$ cat src/rtl/instr_decode.sv
// PDP-8 style instruction fetch/decode front end. Fetches the word at PC,
// resolves one level of indirection for memory-reference instructions, and
// presents a one-hot opcode plus effective address to the execute unit until
// it drops stall.

package instr_decode_pkg;

    typedef struct packed {
        logic and_op;
        logic tad;
        logic isz;
        logic dca;
        logic jms;
        logic jmp;
    } pdp_mem_opcode_s;

    typedef struct packed {
        logic nop;
        logic iac;
        logic ral;
        logic rtl;
        logic rar;
        logic rtr;
        logic cml;
        logic cma;
        logic cia;
        logic cll;
        logic cla;
        logic cla_cll;
    } pdp_op7_opcode_s;

endpackage

// state      | meaning
// IDLE       | post-reset holding cycle
// FETCH      | read request at PC_value
// INSTR_WAIT | instruction word returning, captured into ir
// DECODE     | fields decoded; direct ops/address loaded or indirection started
// IND_REQ    | read request at the direct address (pointer fetch)
// IND_WAIT   | pointer returning, loaded as base_addr
// DISPATCH   | outputs presented, waiting for execute to raise stall
// EXEC_WAIT  | outputs held while stall=1; cleared when it falls
module instr_decode
    import instr_decode_pkg::*;
#(
    parameter int ADDR_WIDTH = 12,
    parameter int DATA_WIDTH = 12
) (
    input  logic                  clk,
    input  logic                  reset_n,
    input  logic                  stall,
    input  logic [ADDR_WIDTH-1:0] PC_value,
    output logic                  ifu_rd_req,
    output logic [ADDR_WIDTH-1:0] ifu_rd_addr,
    input  logic [DATA_WIDTH-1:0] ifu_rd_data,
    output logic [ADDR_WIDTH-1:0] base_addr,
    output pdp_mem_opcode_s       pdp_mem_opcode,
    output pdp_op7_opcode_s       pdp_op7_opcode
);

    typedef enum logic [2:0] {
        IDLE,
        FETCH,
        INSTR_WAIT,
        DECODE,
        IND_REQ,
        IND_WAIT,
        DISPATCH,
        EXEC_WAIT
    } state_e;

    state_e                state;
    state_e                state_next;
    logic [DATA_WIDTH-1:0] ir;

    logic                  load_ir;
    logic                  load_direct;
    logic                  load_indirect;
    logic                  clear_out;

    logic [2:0]            opcode;
    logic                  is_mem_ref;
    logic [ADDR_WIDTH-1:0] direct_addr;
    pdp_mem_opcode_s       mem_dec;
    pdp_op7_opcode_s       op7_dec;

    assign opcode     = ir[11:9];
    assign is_mem_ref = (opcode < 3'd6);
    // Z selects the current page (PC bits 11:7) instead of page zero.
    assign direct_addr = ir[7] ? {PC_value[11:7], ir[6:0]} : {5'b0, ir[6:0]};

    // Decode the instruction register into one-hot opcode structs; anything
    // not recognised leaves both structs zero.
    always_comb begin
        mem_dec = '0;
        op7_dec = '0;
        case (opcode)
            3'd0: mem_dec.and_op = 1'b1;
            3'd1: mem_dec.tad    = 1'b1;
            3'd2: mem_dec.isz    = 1'b1;
            3'd3: mem_dec.dca    = 1'b1;
            3'd4: mem_dec.jms    = 1'b1;
            3'd5: mem_dec.jmp    = 1'b1;
            3'd7: begin
                if (!ir[8]) begin
                    case (ir)
                        12'o7000: op7_dec.nop     = 1'b1;
                        12'o7001: op7_dec.iac     = 1'b1;
                        12'o7004: op7_dec.ral     = 1'b1;
                        12'o7006: op7_dec.rtl     = 1'b1;
                        12'o7010: op7_dec.rar     = 1'b1;
                        12'o7012: op7_dec.rtr     = 1'b1;
                        12'o7020: op7_dec.cml     = 1'b1;
                        12'o7040: op7_dec.cma     = 1'b1;
                        12'o7041: op7_dec.cia     = 1'b1;
                        12'o7100: op7_dec.cll     = 1'b1;
                        12'o7200: op7_dec.cla     = 1'b1;
                        12'o7300: op7_dec.cla_cll = 1'b1;
                        default:  ;
                    endcase
                end
            end
            default: ;
        endcase
    end

    // State register with synchronous reset.
    always_ff @(posedge clk) begin
        if (!reset_n) begin
            state <= IDLE;
        end else begin
            state <= state_next;
        end
    end

    // Next-state logic, read-port drive and datapath load strobes.
    always_comb begin
        state_next    = state;
        ifu_rd_req    = 1'b0;
        ifu_rd_addr   = '0;
        load_ir       = 1'b0;
        load_direct   = 1'b0;
        load_indirect = 1'b0;
        clear_out     = 1'b0;
        case (state)
            IDLE: state_next = FETCH;
            FETCH: begin
                ifu_rd_req  = 1'b1;
                ifu_rd_addr = PC_value;
                state_next  = INSTR_WAIT;
            end
            INSTR_WAIT: begin
                load_ir    = 1'b1;
                state_next = DECODE;
            end
            DECODE: begin
                if (is_mem_ref && ir[8]) begin
                    state_next = IND_REQ;
                end else begin
                    load_direct = 1'b1;
                    state_next  = DISPATCH;
                end
            end
            IND_REQ: begin
                ifu_rd_req  = 1'b1;
                ifu_rd_addr = direct_addr;
                state_next  = IND_WAIT;
            end
            IND_WAIT: begin
                load_indirect = 1'b1;
                state_next    = DISPATCH;
            end
            DISPATCH: begin
                if (stall) begin
                    state_next = EXEC_WAIT;
                end
            end
            EXEC_WAIT: begin
                if (!stall) begin
                    clear_out  = 1'b1;
                    state_next = FETCH;
                end
            end
            default: state_next = IDLE;
        endcase
    end

    // Instruction register and registered decode outputs.
    always_ff @(posedge clk) begin
        if (!reset_n) begin
            ir             <= '0;
            base_addr      <= '0;
            pdp_mem_opcode <= '0;
            pdp_op7_opcode <= '0;
        end else begin
            if (load_ir) begin
                ir <= ifu_rd_data;
            end
            if (load_direct) begin
                pdp_mem_opcode <= mem_dec;
                pdp_op7_opcode <= op7_dec;
                base_addr      <= is_mem_ref ? direct_addr : '0;
            end else if (load_indirect) begin
                pdp_mem_opcode <= mem_dec;
                pdp_op7_opcode <= '0;
                base_addr      <= ifu_rd_data;
            end else if (clear_out) begin
                pdp_mem_opcode <= '0;
                pdp_op7_opcode <= '0;
                base_addr      <= '0;
            end
        end
    end

endmodule

$ cat config.mk
export PLATFORM = asap7
export DESIGN_NAME = instr_decode
export DESIGN_NICKNAME = d
export VERILOG_FILES = /design/src/rtl/instr_decode.sv
export SDC_FILE = /design/constraint.sdc
export NUM_CORES = 1
export LEC_CHECK = 0
export ABC_AREA = 1
export BUFFER_PORTS_ARGS = -buffer_cell BUFx3_ASAP7_75t_R
export CAP_MARGIN = 20
export CORE_MARGIN = 0.75
export CORE_UTILIZATION = 56
export CORNER = TC
export CTS_CLUSTER_SIZE = 8
export DETAILED_ROUTE_END_ITERATION = 6
export PLACE_DENSITY = 0.82
export REMOVE_ABC_BUFFERS = 1
export SYNTH_ARGS = -nofsm -noshare
export SYNTH_HDL_FRONTEND = slang
export SYNTH_SLANG_ARGS = --single-unit
$ cat constraint.sdc
# times in ps, capacitances in fF
create_clock -name clk -period 255 [get_ports clk]
set_input_delay 51 -clock clk [delete_from_list [all_inputs] [get_ports clk]]
set_output_delay 51 -clock clk [all_outputs]
set_load 0.5 [all_outputs]
; ---- Yosys cells after proc, flatten, opt, wreduce, memory -nomap -nowiden
; Cells that the tools add are included.
; Widths: inputs -> output; s select.
[classes]
n_lt_le_gt_ge = 1
eq_ne = 27
muxes = 42
n_reduce_logical = 6
[op_table]
columns = cell, n
row1 = $eq 12x12->1 const B, 12
row2 = $mux 12, 9
row3 = $mux 1, 25
row4 = $pmux 12 s2, 1
row5 = $pmux 3 s8, 1
row6 = $eq 3x3->1 const B, 7
row7 = $mux 6, 3
row8 = $eq 3x2->1 const B, 4
row9 = $eq 3x1->1 const B, 2
row10 = $logic_not 3->1, 2
row11 = $mux 3, 2
row12 = $ne 2x2->1 const B, 2
row13 = $lt 3x3->1 const B, 1
row14 = $reduce_bool 3->1, 1
row15 = $mux 2, 1
row16 = $reduce_and 2->1, 1
row17 = $reduce_or 2->1, 1
row18 = $logic_and 1x1->1, 1
[word_totals]
reg_bits = 45
input_bits = 27
output_inout_bits = 43
elab_cells = 97

; ---- Longest topological paths before layout
[logic_depth]
depth_word = 5
depth_mapped = 8
mapped_depth_nobuf = 6

; ---- Least setup slack after synthesis
; Ideal clock, no wire load.
[synth_timing]
path_type = reg-to-output
start = register state[2]
end = output ifu_rd_addr[10]
t_arrival_ps = 191.2
required_ps = 204.0
setup_slack_ps = 12.8
stages_incl_launch_ff = 5
path_buffers = 0
path_cell_list = DFFHQNx1 -> INVx4 -> AND3x1 -> AO22x1 -> AND2x2
[synth_between]
elab_chain_cells = 2
word_cells_on_any_way = 3
classes_between = eq/ne: 2 / mux: 1
[synth_lines]
columns = element, line
row1 = "start, declared", 72  ; state_e state;
row2 = "start signal, assigned", 132  ; state <= state_next;
row3 = $eq 3x3->1 or $eq 3x1->1 (tied branches), 145  ; case (state)
row4 = $pmux 12 s2 *, 145
row5 = "end, declared", 54  ; output logic [ADDR_WIDTH-1:0] ifu_rd_addr,
; Every way passes the cells marked *; elsewhere a longest branch is shown, timed or not.

; ---- Final worst setup path
[layout_timing]
start = register state[2]
end = output ifu_rd_addr[4]
; The elaborated chain is that of the path after synthesis.

==> run summary <==
Status: finished with violations
Failing checks: setup timing
Critical Path Fanout Max: 8
Total grt overflow: 0
Synthesis Warnings: 1
RSZ-0062 raised after global routing: true
H-tree depth: 2
CP Data Required Time: 204 ps
Worst slew margin: 69.0%
Final hold vios: 0
Syn avg cell area: 0.134 µm²
Num CTS Buffers: 5
I/O pin count: 70
Period minus WS final: 292 ps
Die footprint: 105 µm²
Final setup vio count: 43
M4 WL: 74 µm
RePlAce Congestion: 0.531
Initial Util: 56.9%
Clk slew on worst S/H paths: 42 ps
Clock Skews: 5.70 ps
Max Freq: 3420 MHz
Drt drc: 0
# hold bufs at CTS: 0
Final Max Slew Viols: 0
Hold Path Class: input port to flop
FP Rows: 32
Area grow syn2layout: 31.0%
1st-iter DRT viols: 40
Share of layout cells above drive strength 1: 45.0%
Gr usage total: 9.26%
DR pass1 iterations: 2
Critical path arrival: 241 ps
Sequential-to-total area share from yosys stat: 30.5%
Slew @ Worst Pin: 99.1 ps
Mapped cell area: 43.0 µm²
Maximum vdd drop: 3.10 mV
Drt total wl: 899 µm
Final Cell Area: 56.3 µm²
First-pass GRT wire length: 1310 µm
Placed instance area: 50.1 µm²
Most frequent cells in the layout: BUFx3 (90), INVx1 (58), DFFHQNx1 (45)
PD cells: 8390 mW/mm²
Type of destination of the critical path: output port
Cell count after synthesis: 321
Clock Path Buffers: 2
WS Path Type: flop to output port
Fin crit share: 115%
WL M2: 304 µm
CTS Sinks: 45
Pin count of the biggest net entering global routing: 25
FF+latch count, synth: 45
Crit path launch type: flop
Die Wd: 10.3 µm
Vias/cell: 6.56
DR WL/cell: 1.86 µm
Die height: 10.3 µm
Core area: 75.6 µm²
Clock Latency Late Sink: 56 ps
Vias in the first global route: 2,942
Static leakage: 59.9 nW
Vias: 3,174
Unique masters post-synth: 26
Antenna diode count: 0
Layout Nets: 447
Most common cell after layout, fill and taps aside: BUFx3
CTS tree: done
PnR worst setup slack: -37.4 ps
M3 wire len: 478 µm
Final ANT Viol Nets: 0
Place WS: 1.88 ps
Clock root buffer: BUFx2
DP Wirelength: 584 µm
Fillers: 343
Port-buffer cells: 69
Max-cap violations: 0
-- flip-flops by register name, summed over array words and instances, names as in the netlist --
| name | flops |
|---|---|
| state | 3 |
| pdp_op7_opcode | 12 |
| pdp_mem_opcode | 6 |
| base_addr | 12 |
| ir | 12 |
-- worst max-delay path, stage by stage (launching register included) --
cell      delay (ps)
DFFHQNx1          73
INVx4             13
AND3x1            28
BUFx3             26
AO32x1            27
BUFx3             18
-- final timing paths --
kind                startpoint                  to  slack, ps  cells after the start
min                      stall            state[1]         23                      3
min reg2reg  pdp_op7_opcode[4]   pdp_op7_opcode[4]         70                      3
max                   state[2]      ifu_rd_addr[4]        -37                      5
max reg2reg           state[1]  pdp_op7_opcode[10]        -23                      8
-- layer usage --
layer,global-route usage (%),vias up,part of all wire (%)
M1,-,1220,-
M7,0,-,0
M5,3.48,0,4.6
M2,20.0,1696,34
M3,19.3,204,53
M6,0,0,0
M4,2.17,54,8.2
-- through the flow --
stage	TNS [ps]	hold WS [ps]	total power [mW]	util [%]	std cells
after floorplan	-5043	67.0	0.314	-	302
after CTS	-492	19.2	0.455	68.3	466
after global routing	-1184	20.3	0.483	74.5	484
after global placement	0	74.9	0.349	66.3	452
final	-867	22.7	0.472	74.5	484
after detailed placement	0	75.7	0.350	66.3	452
-- cells in the mapped netlist --
cell type / n / area, µm²
AND2x2: 15 / 1.31
AND3x1: 9 / 0.787
AND4x1: 2 / 0.204
AO21x1: 2 / 0.175
AO22x1: 1 / 0.131
AO32x1: 7 / 0.816
AOI21x1: 44 / 5.13
BUFx12f: 3 / 0.787
BUFx2: 6 / 0.437
BUFx3: 1 / 0.0875
BUFx4f: 2 / 0.233
BUFx6f: 7 / 1.02
DFFHQNx1: 45 / 13.1
INVx1: 59 / 2.58
INVx2: 1 / 0.0583
INVx4: 3 / 0.262
NAND2x1: 18 / 1.57
NAND2x2: 3 / 0.437
NAND3x1: 39 / 6.25
NAND3x2: 10 / 2.92
NOR2x1: 20 / 1.75
NOR2x2: 4 / 0.583
NOR3x1: 1 / 0.160
OA211x2: 14 / 1.63
OAI21x1: 3 / 0.350
OR3x1: 2 / 0.175
-- logic make-up (layout without fill, tap and decap cells) --
| family | Yosys count | after routing | synth area share [%] |
|---|---|---|---|
| simple gates | 123 | 125 | 37.6 |
| buf+inv | 82 | 179 | 12.7 |
| flops | 45 | 45 | 30.5 |
| compound gates | 71 | 71 | 19.2 |
-- cell type report --
cell class                      count  area (µm²)  share of cell area (%)
Clock buffer                        6       0.569                    1.01
Clock inverter                      1      0.0729                   0.129
Multi-Input combinational cell    196        26.9                    47.8
Tap cell                           64        1.87                    3.31
Sequential cell                    45        13.1                    23.3
Inverter                           63        2.92                    5.18
Timing Repair Buffer              109        10.8                    19.3
-- where the power goes --
group / internal (mW) / leakage, nW / switching, mW
combinational: 0.0604 / 49.2 / 0.0775
clock: 0.0382 / 0.725 / 0.0690
sequential: 0.220 / 9.92 / 0.00729
total: 0.318 / 59.9 / 0.154
-- what timing repair did --
action | CTS | global route
pin swaps | 11 | 25
endpoints found under the setup margin | 19 | 55
setup buffers | 6 | 14
gates resized for setup | 9 | 36
endpoints found under the hold margin | 0 | 0
gates cloned | 1 | 5
Power figures use the tool's default switching activity.
